### src/rtl/pc_sequencer.sv
// -----------------------------------------------------------------------------
// pc_sequencer
//
// Instruction fetch sequencer. It owns the program counter, issues fetch
// requests to the instruction memory, delivers fetched instructions
// downstream, and applies control-flow redirects (branch, jump, jump-register).
//
// The FSM has three states:
//   IDLE  : lasts one cycle after reset release. imem_ack is ignored here.
//   FETCH : imem_req is high and imem_addr (= pc) is held until imem_ack.
//   HOLD  : entered when the downstream stalls on an ack. No request is issued.
//           Leaves for FETCH on the first cycle with stall low.
//
// A redirect seen in FETCH while a request is still outstanding cannot move
// the address, because the request must complete. The target is parked in a
// one-entry pending register instead. The next ack is squashed and pc loads the
// parked target. A later redirect overwrites the parked target.
//
// Optional feature (macro PC_MISALIGN_TRAP_EN):
//   defined   : a JR with jr_target[1:0] != 0 pulses misalign for one cycle and
//               redirects to EXC_VECTOR.
//   undefined : jr_target[1:0] is forced to 2'b00 and misalign stays 0.
//
// Ports
//   clk, rst_n            clock (rising edge), asynchronous active-low reset
//   imem_req/addr/ack     instruction memory fetch handshake (addr == pc)
//   stall                 downstream cannot accept a new instruction
//   branch_taken/imm      taken conditional branch, word offset
//   jump/jump_index       J/JAL with its instruction index field
//   jr/jr_target          JR/JALR with its register target
//   pc_out, pc_plus4      PC of the delivered instruction, and that PC + 4
//   instr_valid           one-cycle pulse when an instruction is delivered
//   misalign              one-cycle pulse when a misaligned JR is trapped
// -----------------------------------------------------------------------------
module pc_sequencer #(
  parameter int unsigned                    DATA_BUS_WIDTH = 32,
  parameter logic [DATA_BUS_WIDTH-1:0]      RESET_PC       = 32'h0000_0000,
  parameter logic [DATA_BUS_WIDTH-1:0]      EXC_VECTOR     = 32'h0000_0180
) (
  input  logic                      clk,
  input  logic                      rst_n,
  output logic                      imem_req,
  output logic [DATA_BUS_WIDTH-1:0] imem_addr,
  input  logic                      imem_ack,
  input  logic                      stall,
  input  logic                      branch_taken,
  input  logic [15:0]               branch_imm,
  input  logic                      jump,
  input  logic [25:0]               jump_index,
  input  logic                      jr,
  input  logic [DATA_BUS_WIDTH-1:0] jr_target,
  output logic [DATA_BUS_WIDTH-1:0] pc_out,
  output logic [DATA_BUS_WIDTH-1:0] pc_plus4,
  output logic                      instr_valid,
  output logic                      misalign
);

  localparam int unsigned DW = DATA_BUS_WIDTH;

  typedef enum logic [1:0] {IDLE, FETCH, HOLD} state_t;

  state_t        state_q, state_d;
  logic [DW-1:0] pc_q, pc_d;
  logic [DW-1:0] pc_inc;
  logic          pend_valid_q, pend_valid_d;
  logic [DW-1:0] pend_tgt_q, pend_tgt_d;
  logic          deliver;

  // ---------------------------------------------------------------------------
  // Redirect targets. Branch and jump targets are relative to the instruction
  // just delivered (pc_plus4), because that is the one the downstream resolved.
  // ---------------------------------------------------------------------------
  logic          redirect;
  logic [DW-1:0] branch_tgt, jump_tgt, jr_tgt, redirect_tgt;
  logic          jr_trap;

  assign pc_inc     = pc_q + DW'(4);
  assign redirect   = jr | jump | branch_taken;
  // The sum is DW bits wide, so it wraps modulo 2^DW.
  assign branch_tgt = pc_plus4 + {{(DW-18){branch_imm[15]}}, branch_imm, 2'b00};
  assign jump_tgt   = {pc_plus4[DW-1:28], jump_index, 2'b00};

`ifdef PC_MISALIGN_TRAP_EN
  assign jr_trap = jr && (jr_target[1:0] != 2'b00);
  assign jr_tgt  = (jr_target[1:0] != 2'b00) ? EXC_VECTOR : jr_target;
`else
  assign jr_trap = 1'b0;
  assign jr_tgt  = jr_target & ~DW'(3);
`endif

  // jr has the highest priority, then jump, then branch.
  assign redirect_tgt = jr   ? jr_tgt   :
                        jump ? jump_tgt : branch_tgt;

  assign imem_req  = (state_q == FETCH);
  assign imem_addr = pc_q;

  // ---------------------------------------------------------------------------
  // Next-state and next-pc logic
  // ---------------------------------------------------------------------------
  always_comb begin
    // NOTE: every output of this block gets a default first. This means no path
    // leaves a signal unassigned, so no latch is inferred.
    state_d      = state_q;
    pc_d         = pc_q;
    pend_valid_d = pend_valid_q;
    pend_tgt_d   = pend_tgt_q;
    deliver      = 1'b0;

    unique case (state_q)
      IDLE: begin
        state_d = FETCH;
        if (redirect) pc_d = redirect_tgt;
      end

      FETCH: begin
        if (imem_ack) begin
          state_d      = stall ? HOLD : FETCH;
          pend_valid_d = 1'b0;
          if (redirect) begin
            pc_d = redirect_tgt;           // same-cycle redirect squashes
          end else if (pend_valid_q) begin
            pc_d = pend_tgt_q;             // parked redirect squashes
          end else begin
            deliver = 1'b1;
            pc_d    = pc_inc;
          end
        end else if (redirect) begin
          // The address must stay put until ack, so park the target.
          pend_valid_d = 1'b1;
          pend_tgt_d   = redirect_tgt;
        end
      end

      HOLD: begin
        if (!stall)   state_d = FETCH;
        if (redirect) pc_d    = redirect_tgt;
      end

      default: state_d = IDLE;
    endcase
  end

  // ---------------------------------------------------------------------------
  // State, pc and pending register
  // ---------------------------------------------------------------------------
  always_ff @(posedge clk or negedge rst_n) begin
    if (!rst_n) begin
      state_q      <= IDLE;
      pc_q         <= RESET_PC;
      pend_valid_q <= 1'b0;
      pend_tgt_q   <= '0;
    end else begin
      // NOTE: sequential state uses non-blocking assignments only. Every
      // register then samples pre-edge values, whatever the statement order.
      state_q      <= state_d;
      pc_q         <= pc_d;
      pend_valid_q <= pend_valid_d;
      pend_tgt_q   <= pend_tgt_d;
    end
  end

  // ---------------------------------------------------------------------------
  // Delivery outputs
  // ---------------------------------------------------------------------------
  always_ff @(posedge clk or negedge rst_n) begin
    if (!rst_n) begin
      instr_valid <= 1'b0;
      misalign    <= 1'b0;
      pc_out      <= '0;
      pc_plus4    <= '0;
    end else begin
      instr_valid <= deliver;
      misalign    <= jr_trap;
      if (deliver) begin
        pc_out   <= pc_q;
        pc_plus4 <= pc_inc;
      end
    end
  end

endmodule
### config.mk
export PLATFORM = ihp-sg13g2
export DESIGN_NAME = pc_sequencer
export DESIGN_NICKNAME = d
export VERILOG_FILES = /design/src/rtl/pc_sequencer.sv
export SDC_FILE = /design/constraint.sdc
export NUM_CORES = 1
export LEC_CHECK = 0
export BUFFER_PORTS_ARGS = -buffer_cell sg13g2_buf_2
export CORE_MARGIN = 24
export CORE_UTILIZATION = 36
export DETAILED_ROUTE_END_ITERATION = 8
export PLACE_DENSITY = 0.69
export SETUP_SLACK_MARGIN = 0.5
export SLEW_MARGIN = 20
export SYNTH_ARGS = -nofsm -noshare
export SYNTH_HDL_FRONTEND = slang
export SYNTH_SLANG_ARGS = --single-unit
### constraint.sdc
create_clock -name clk -period 1.7 [get_ports clk]
set_input_delay 0.17 -clock clk [delete_from_list [all_inputs] [get_ports clk]]
set_output_delay 0.17 -clock clk [all_outputs]
set_load 0.01 [all_outputs]
==> metrics.cfg, run 1 <==
[outcome]
run_status=finished with violations
failed_checks=max-fanout violations, negative setup slack

[clock_tree]
root_buffer=sg13g2_buf_8
htreeDepth=5
tritoncts=built
clock_path_buffers=3
tritoncts.num_buffers=49
clock_transition_at_the_registers_of_the_reported_paths_ps=30
number_of_clock_sinks=130
clk_latency_ps=380

[sta]
fin_skew_ps=17.17
fin_worst_hold_slack_ps=37.36
final.setup.worst_slack_ps=-214.0
final_period_minus_worst_setup_slack_ps=1914
timing.final.crit_share_pct=112.6
drv_fanout=1
post_route_setup_tns_ps=-6276
max_slew_margin_pct=83.80
grt_setup_unrepaired=true
worstMarginPinSlew_ps=406.3
final_hold_vio_count=0
report.final.slew_viol_count=0
achievable-frequency_mhz=522.5
final-setup-viol-count=51

[routing]
wl_metal2_um=24650
drt-vias-per-instance=6.215
dr_wl_metal4_um=2547
drt-pass1-iter-count=4
routed-via-count=9503
ant_nets=0
routed_wl_um=48600
post-route-drc-count=0
drt_iter0_markers=637
metal3WireLength_um=21380
wl_per_cell_um=31.78

[logic_synthesis]
ys.flop_type=sg13g2_dfrbpq_1
synth-seq-cells=130
ys_seq_area_share_pct=41.25
synthesis.instances=1038
post_synthesis_mean_instance_area_um2=14.87
mapped_nets=1119
netlist_area_um2=15440
synth.lib_cells_used.distinct=35
yosys_warnings=1

[placed_design]
place_hpwl_um=37490
port_buffers=176
placedCellCount=1381
gpl.final_weighted_congestion=0.5837

[pwr]
power_density_nw_per_um2=772.3
max-vdd-ir-drop_v=0.01189
totalPowerFinal_mw=16.63
total_leakage_power_nw=1453

[final_layout]
drive_above_1_share_pct=26.88
count_of_antenna_diodes_in_the_layout=0
sequential_cell_area_um2=6381
filler_cell_count=2430
layout.nets=1609
non_filler_instances=1529
area_overhead_vs_synth_pct=39.44
multiInputGateArea_um2=8159

[worst_setup_path]
crit_path_largest_cell_delay_ps=190
timing.critical_path.from=pc_plus4[3]
critPathMostFrequentCell=sg13g2_buf_1
cp-end-kind=flop
crit_arrival_ps=2170
worstPathMaxFanout=3
crit_path_end=pend_tgt_q[4]
timing.critical_path.slowest_stage_cell=sg13g2_dfrbpq_2
worstSetupStartpointType=flop
worstSetupPathType=flop to flop
worst_r2r_startpoint=pc_plus4[3]
ff_to_ff_setup_slack_ps=-210
cp_cell_instances=a22oi_1 > buf_1 > buf_1 > buf_1 > buf_1 > buf_1 > buf_2 > buf_1 > buf_1 > buf_1 > buf_1 > buf_2 > buf_2 > buf_1 > nor2_1 > xnor2_1 > a21oi_2 > o21ai_1 > buf_1 > mux2_1
worstReg2RegEnd=pend_tgt_q[4]
cp.required_ps=1960
worst_r2r_path_depth=20

[floorplan]
taps=0
die_outline_area_um2=65070
die_x_extent_um=255.1
pin_count=180
coreArea_um2=42230
rows=54
floorplan.die.height_um=255.1
floorplan.initialDensity_pct=36.56

[min_path]
worstHoldPathType=input port to flop

[grt]
grt_util_all_layers_pct=9.428
grt_pass1_vias=9243
grt_antenna_before_repair=0
grt.overflow.total=0
grt_first_pass_wirelength_um=69100
largest_net_degree_at_the_start_of_global_routing=17

[flow_run]
timing.max_cap.violations=0

cell usage after synthesis, types with 31 or more instances:
master	instances	area, µm²
sg13g2_nand2_1	128	929.0
sg13g2_a21oi_1	68	616.9
sg13g2_o21ai_1	136	1234
sg13g2_inv_1	41	223.2
sg13g2_nor2_1	76	551.6
sg13g2_a22oi_1	35	379.7
sg13g2_xnor2_1	40	580.6
sg13g2_dfrbpq_1	130	6369
sg13g2_nand3_1	31	281.2
sg13g2_mux2_1	59	1070
sg13g2_buf_1	73	529.8
how the worst min path moves through the flow:
stage	from	end	slack [ps]	cells after the start
3_3_place_gp	pc_out[10]	pc_out[10]	270	2
5_1_grt	jr_target[29]	pend_tgt_q[29]	20	3
3_5_place_dp	pend_tgt_q[8]	pend_tgt_q[8]	280	2
4_1_cts	jr_target[29]	pend_tgt_q[29]	7	3
6_report	jr_target[29]	pend_tgt_q[29]	40	3
2_1_floorplan	stall	state_q[1]	250	2
critical path: cells and delay by family (launching register included):
kind            cells  cell delay (ps)
compound gates      3              320
xor+xnor            1              120
buf+inv            14             1000
flops               1              190
mux                 1               90
simple gates        1               70
final cells by class:
cell class	instances	area share, %
clock buffers	50	7.021
tie cells	1	0.03371
repair buffers	541	24.18
multi-input cells	763	37.90
clock inverters	2	0.05057
flip-flops and latches	130	29.64
inverters	42	1.172
flip-flops by register name, summed over array words and instances, names as in the netlist:
name          flops
imem_addr        32
instr_valid       1
pc_out           32
pc_plus4         30
pend_tgt_q       32
pend_valid_q      1
state_q           2
repair_timing:
action	in CTS	in global routing
endpoints found under the hold margin	3	0
setup buffers	55	39
cloned	0	0
hold buffers	2	0
setup endpoints to repair	129	111
gates resized for setup	72	89
pin swaps	60	52
cell families (layout without fill, tap and decap cells):
kind of cell,after synthesis,after routing,synth area share (%)
flops,130,130,41.25
simple gates,365,365,20.15
xor+xnor,64,64,6.018
mux,60,60,7.064
compound gates,274,274,17.46
other cells,1,1,0.04701
buf+inv,144,635,8.016
cells in the final DEF, fill, tap and decap left out, drive strengths merged:
| cell | Yosys | layout |
|---|---|---|
| xor2 | 24 | 24 |
| nand2b | 15 | 15 |
| or2 | 14 | 14 |
| or4 | 4 | 4 |
| mux2 | 60 | 60 |
| tielo | 1 | 1 |
| xnor2 | 40 | 40 |
| nor2 | 78 | 78 |
| nor2b | 9 | 9 |
| inv | 42 | 44 |
| nor4 | 6 | 6 |
| nor3 | 24 | 24 |
| buf | 102 | 589 |
| dfrbpq | 130 | 130 |
| a21oi | 68 | 68 |
| nand4 | 13 | 13 |
| nand3b | 3 | 3 |
| dlygate4sd3 | 0 | 2 |
| nand3 | 31 | 31 |
| a22oi | 35 | 35 |
| nand2 | 128 | 128 |
| and2 | 19 | 19 |
| and3 | 12 | 12 |
| or3 | 4 | 4 |
| and4 | 5 | 5 |
| a21o | 24 | 24 |
| a221oi | 11 | 11 |
| o21ai | 136 | 136 |
stage by stage:
stage               setup slack [ps]  area [µm²]  utilization, %
finish                        -214.0       21530           50.98
global route                  -365.3       21530           50.98
CTS                           -82.19       20590           48.77
detailed placement            -202.7       18290           43.31
global placement              -157.4       18290           43.31
floorplan                     -201.1       15830               -
power breakdown:
group | internal (mW) | total, mW | switching, mW
Clock | 2.80 | 4.01 | 1.21
Combinational | 2.98 | 6.25 | 3.27
Sequential | 5.78 | 6.36 | 0.589
Total | 11.6 | 16.6 | 5.07
layer usage:
metal / GRT usage, % / part of all wire [%]
Metal5: 0 / 0.043
Metal4: 0.1598 / 5.2
Metal3: 15.23 / 44
Metal2: 23.14 / 51
Note: power is estimated with default switching activity, not from simulation.
==> run 2: changes to the inputs <==
--- a/config.mk
+++ b/config.mk
@@ -8,6 +8,7 @@
 export BUFFER_PORTS_ARGS = -buffer_cell sg13g2_buf_2
 export CORE_MARGIN = 24
 export CORE_UTILIZATION = 36
+export CTS_BUF_LIST = sg13g2_buf_4
 export DETAILED_ROUTE_END_ITERATION = 8
 export PLACE_DENSITY = 0.69
 export SETUP_SLACK_MARGIN = 0.5
==> metrics.cfg, run 2 (synthesis results as in run 1) <==
[sta]
report.final.slew_viol_count=0
fin_skew_ps=17.48
max_slew_margin_pct=84.00
worstMarginPinSlew_ps=401.3
achievable-frequency_mhz=550.4
final_period_minus_worst_setup_slack_ps=1817
timing.final.crit_share_pct=106.9
fin_worst_hold_slack_ps=24.90
grt_setup_unrepaired=true
final-setup-viol-count=46
final.setup.worst_slack_ps=-117.0
drv_fanout=1
final_hold_vio_count=0

[placed_design]
gpl.final_weighted_congestion=0.5837
place_area_um2=18290
place_hpwl_um=37490
port_buffers=176

[outcome]
run_status=finished with violations
failed_checks=max-fanout violations, negative setup slack

[floorplan]
die_outline_area_um2=65070
pin_count=180
floorplan.initialDensity_pct=36.56
rows=54
taps=0
coreArea_um2=42230
floorplan.die.height_um=255.1
die_x_extent_um=255.1

[pwr]
max-vdd-ir-drop_v=0.01048
total_leakage_power_nw=1476
power_density_nw_per_um2=696.2

[clock_tree]
tritoncts=built
tritoncts.num_buffers=49
clk_latency_ps=400
htreeDepth=5
number_of_clock_sinks=130
root_buffer=sg13g2_buf_4
clock_path_buffers=3
clock_transition_at_the_registers_of_the_reported_paths_ps=40

[worst_setup_path]
worst_r2r_startpoint=pc_plus4[3]
worstSetupStartpointType=flop
cp_cell_instances=a22oi_1 > o21ai_1 > buf_1 > a21oi_2 > o21ai_1 > buf_2 > nand3_1 > o21ai_1 > buf_2 > mux2_1 > xnor2_1 > a221oi_1 > a22oi_1
cp-end-kind=flop
worstSetupPathType=flop to flop
cp.required_ps=1970
worstPathMaxFanout=4
timing.critical_path.slowest_stage_cell=sg13g2_dfrbpq_2
worstReg2RegEnd=imem_addr[19]
crit_path_largest_cell_delay_ps=200
worstPathBufferInverterCount=3
crit_arrival_ps=2080
critPathMostFrequentCell=sg13g2_o21ai_1
worst_r2r_path_depth=13
ff_to_ff_setup_slack_ps=-120
cp_top_family=compound AO/OA/AOI/OAI gates

[final_layout]
drive_above_1_share_pct=26.40
count_of_antenna_diodes_in_the_layout=0
layout.nets=1595
final_common_cell=sg13g2_buf_1
layout.cells.most_common_list=254 x sg13g2_buf_1, 233 x sg13g2_buf_2, 136 x sg13g2_o21ai_1, 123 x sg13g2_dfrbpq_1, 113 x sg13g2_nand2_1
stdcell_area_um2=20630
sequential_cell_area_um2=6381
filler_cell_count=2515
area_overhead_vs_synth_pct=33.62
postLayoutCoreUtil_pct=48.85
multiInputGateArea_um2=8139

[grt]
grt_antenna_before_repair=0
grt_pass1_vias=9169
grt_first_pass_wirelength_um=67950
grt_util_all_layers_pct=9.250
grt.overflow.total=0
largest_net_degree_at_the_start_of_global_routing=17

[min_path]
worstHoldPathType=input port to flop
hold-path-cell-count=3
hold_end=pend_tgt_q[19]
worst_hold_startpoint=jr_target[19]

[routing]
routed-via-count=9255
drt-vias-per-instance=6.109
drt_iter0_markers=546
wl_per_cell_um=31.26
drt-pass1-iter-count=5
routed_wl_um=47350
ant_nets=0
post-route-drc-count=0

[flow_run]
timing.max_cap.violations=0

[run 2: cell count changes in the layout (fill, tap and decap cells not counted), sizes merged]
cell,change
buf,-17
inv,+1
dlygate4sd3,+2
[run 2: power breakdown]
group,switching (mW),internal [mW]
sequential,0.588,5.76
clock,0.891,1.06
combinational,3.19,2.87
[run 2: layout make-up]
class / count / share of cell area, %
multi-input cells: 763 / 39.45
clock buffers: 49 / 3.448
flip-flops and latches: 130 / 30.93
clock inverters: 3 / 0.07916
repair buffers: 527 / 24.83
tie cells: 1 / 0.03518
inverters: 42 / 1.223
[run 2: worst max-delay path by stage]
stage,cells after the start,end,from,slack (ps)
2_1_floorplan,13,imem_addr[30],imem_addr[2],-200
3_3_place_gp,14,pend_tgt_q[28],branch_imm[1],-160
3_5_place_dp,14,pend_tgt_q[28],branch_imm[1],-200
4_1_cts,12,imem_addr[22],pc_plus4[3],-110
5_1_grt,13,imem_addr[19],pc_plus4[3],-290
6_report,13,imem_addr[19],pc_plus4[3],-120
[run 2: timing repair]
action                                 CTS  global route
pin swaps                               62            47
setup endpoints to repair              129           107
setup buffers                           44            34
endpoints found under the hold margin    5             0
gates resized for setup                 65            81
hold buffers                             4             0
[run 2: layer usage]
layer / wire length, µm / global-route usage [%]
Metal5: 22 / 0
Metal4: 2011 / 0.2264
Metal3: 21180 / 15.16
Metal2: 24140 / 22.36
[run 2: per-stage QoR]
stage	setup TNS, ps	total power, mW	worst slack (ps)	cells
floorplan	-597.3	9.559	-201.1	1038
global route	-9897	15.12	-287.1	1515
detailed placement	-5005	11.66	-202.7	1381
global placement	-3445	11.54	-157.4	1381
finish	-3199	14.36	-117.0	1515
CTS	-2184	13.92	-110.8	1481
[run 2: worst register-to-register path, stage delays in order (launching register included)]
cell and delay [ps]:
sg13g2_dfrbpq_2 200, sg13g2_a22oi_1 80, sg13g2_o21ai_1 160, sg13g2_buf_1 120, sg13g2_a21oi_2 80, sg13g2_o21ai_1 100, sg13g2_buf_2 110, sg13g2_nand3_1 80
sg13g2_o21ai_1 100, sg13g2_buf_2 120, sg13g2_mux2_1 170, sg13g2_xnor2_1 120, sg13g2_a221oi_1 160, sg13g2_a22oi_1 100
==> run 3: changes to the inputs <==
--- a/config.mk
+++ b/config.mk
@@ -10,7 +10,7 @@
 export CORE_UTILIZATION = 36
 export CTS_BUF_LIST = sg13g2_buf_4
 export DETAILED_ROUTE_END_ITERATION = 8
-export PLACE_DENSITY = 0.69
+export PLACE_DENSITY = 0.57
 export SETUP_SLACK_MARGIN = 0.5
 export SLEW_MARGIN = 20
 export SYNTH_ARGS = -nofsm -noshare
==> metrics.cfg, run 3 (synthesis results as in run 1) <==
[routing]
routed-via-count=9091
post-route-drc-count=0
drt-vias-per-instance=6.053
ant_nets=0
drt_iter0_markers=462
drt-pass1-iter-count=4
wl_per_cell_um=31.38
routed_wl_um=47130

[grt]
grt_util_all_layers_pct=9.415
grt_pass1_vias=9186
grt_first_pass_wirelength_um=69080
grt.overflow.total=0
grt_antenna_before_repair=0
largest_net_degree_at_the_start_of_global_routing=17

[min_path]
worstHoldPathType=input port to flop

[sta]
fin_skew_ps=13.92
grt_setup_unrepaired=true
max_slew_margin_pct=85.72
final-setup-viol-count=40
report.final.slew_viol_count=0
achievable-frequency_mhz=537.8
final_hold_vio_count=0
final_period_minus_worst_setup_slack_ps=1860
drv_fanout=1
timing.final.crit_share_pct=109.4
worstMarginPinSlew_ps=358.2
final.setup.worst_slack_ps=-159.6

[final_layout]
count_of_antenna_diodes_in_the_layout=0
postLayoutCoreUtil_pct=48.02
drive_above_1_share_pct=26.56
final_common_cell=sg13g2_buf_1
area_overhead_vs_synth_pct=31.33
layout.nets=1580
stdcell_area_um2=20280
layout.cells.most_common_list=247 x sg13g2_buf_1, 227 x sg13g2_buf_2, 136 x sg13g2_o21ai_1, 120 x sg13g2_dfrbpq_1, 112 x sg13g2_nand2_1

[floorplan]
pin_count=180
die_outline_area_um2=65070
die_x_extent_um=255.1
floorplan.die.height_um=255.1
taps=0
rows=54
floorplan.initialDensity_pct=36.56
coreArea_um2=42230

[worst_setup_path]
worstSetupStartpointType=flop
worstPathMaxFanout=3
crit_arrival_ps=2130
cp.required_ps=1970
cp-end-kind=flop
worstSetupPathType=flop to flop

[clock_tree]
clk_latency_ps=390
root_buffer=sg13g2_buf_4
tritoncts=built
htreeDepth=5
clock_transition_at_the_registers_of_the_reported_paths_ps=40
clock_path_buffers=3
tritoncts.num_buffers=49
number_of_clock_sinks=130

[outcome]
failed_checks=max-fanout violations, negative setup slack
run_status=finished with violations

[pwr]
power_density_nw_per_um2=698.9
max-vdd-ir-drop_v=0.01073
total_leakage_power_nw=1474
totalPowerFinal_mw=14.17

[placed_design]
place_hpwl_um=38310
port_buffers=176
place_area_um2=18420
gpl.final_weighted_congestion=0.5834

[flow_run]
timing.max_cap.violations=0

-- run 3: changes by cell type in the layout (fill, tap and decap cells not counted), moves of 2 or more --
cell                  before  now
sg13g2_buf_1             254  247
sg13g2_buf_16             14    7
sg13g2_buf_2             233  227
sg13g2_buf_4              55   63
sg13g2_buf_8              16   11
sg13g2_dfrbpq_1          123  120
sg13g2_dfrbpq_2            7   10
sg13g2_dlygate4sd3_1       4    6
sg13g2_inv_1              40   42
sg13g2_nor2_1             65   61
sg13g2_nor2_2             13   17
sg13g2_or2_1              12   14
sg13g2_or2_2               2    0
-- run 3: layer usage --
metal | share of wire (%) | vias up | GRT usage [%] | routed length, µm
Metal3 | 45 | 255 | 15.27 | 21200
Metal1 | - | 4577 | - | -
Metal4 | 3.7 | 0 | 0.05994 | 1738
Metal2 | 51 | 4259 | 23.13 | 24190
Metal5 | 0 | - | 0 | 0
-- run 3: final timing paths --
path                           startpoint  cells past startpoint              to  slack, ps
hold / removal              jr_target[31]                      3  pend_tgt_q[31]         40
max in group asynchronous           rst_n                      3   imem_addr[24]       1120
setup / recovery              pc_plus4[3]                     13  pend_tgt_q[24]       -160
min in group asynchronous           rst_n                      2   imem_addr[14]        200
hold reg to reg            pend_tgt_q[15]                      2  pend_tgt_q[15]        290
setup reg to reg              pc_plus4[3]                     13  pend_tgt_q[24]       -160
-- run 3: what timing repair did --
item | CTS | global route
gates resized for setup | 62 | 63
setup endpoints to repair | 122 | 119
endpoints found under the hold margin | 6 | 1
setup buffers | 28 | 18
hold buffers | 5 | 1
pin swaps | 55 | 41
-- run 3: report_power, final --
part           total, mW  switching, mW  internal, mW
clock               1.94          0.882          1.06
combinational       5.87           3.14          2.72
sequential          6.36          0.594          5.77
total               14.2           4.62          9.55
-- run 3: through the flow --
stage | hold WS [ps] | setup TNS [ps] | instances | setup WS, ps
2_1_floorplan | 249.4 | -597.3 | 1038 | -201.1
3_3_place_gp | 270.8 | -5088 | 1396 | -215.1
3_5_place_dp | 276.7 | -7625 | 1396 | -278.9
4_1_cts | 2.081 | -1169 | 1483 | -96.60
5_1_grt | -1.728 | -9291 | 1502 | -255.1
6_report | 35.06 | -3108 | 1502 | -159.6
-- run 3: cell type report --
class                           instances  area (µm²)
Clock buffer                           49       711.2
Clock inverter                          5       27.22
Fill cell                            2612       21950
Inverter                               42       248.6
Multi-Input combinational cell        763        8165
Sequential cell                       130        6387
Tie cell                                1       7.258
Timing Repair Buffer                  512        4730
-- run 3: worst max-delay path: stages, from the launching register on --
cell	delay [ps]
sg13g2_dfrbpq_2	190
sg13g2_a22oi_1	80
sg13g2_o21ai_1	110
sg13g2_buf_2	130
sg13g2_a21o_1	130
sg13g2_a21o_1	150
sg13g2_a221oi_1	80
sg13g2_buf_2	110
sg13g2_nor2_2	120
sg13g2_mux2_1	200
sg13g2_mux2_1	130
sg13g2_a221oi_1	90
sg13g2_buf_2	130
sg13g2_mux2_1	100
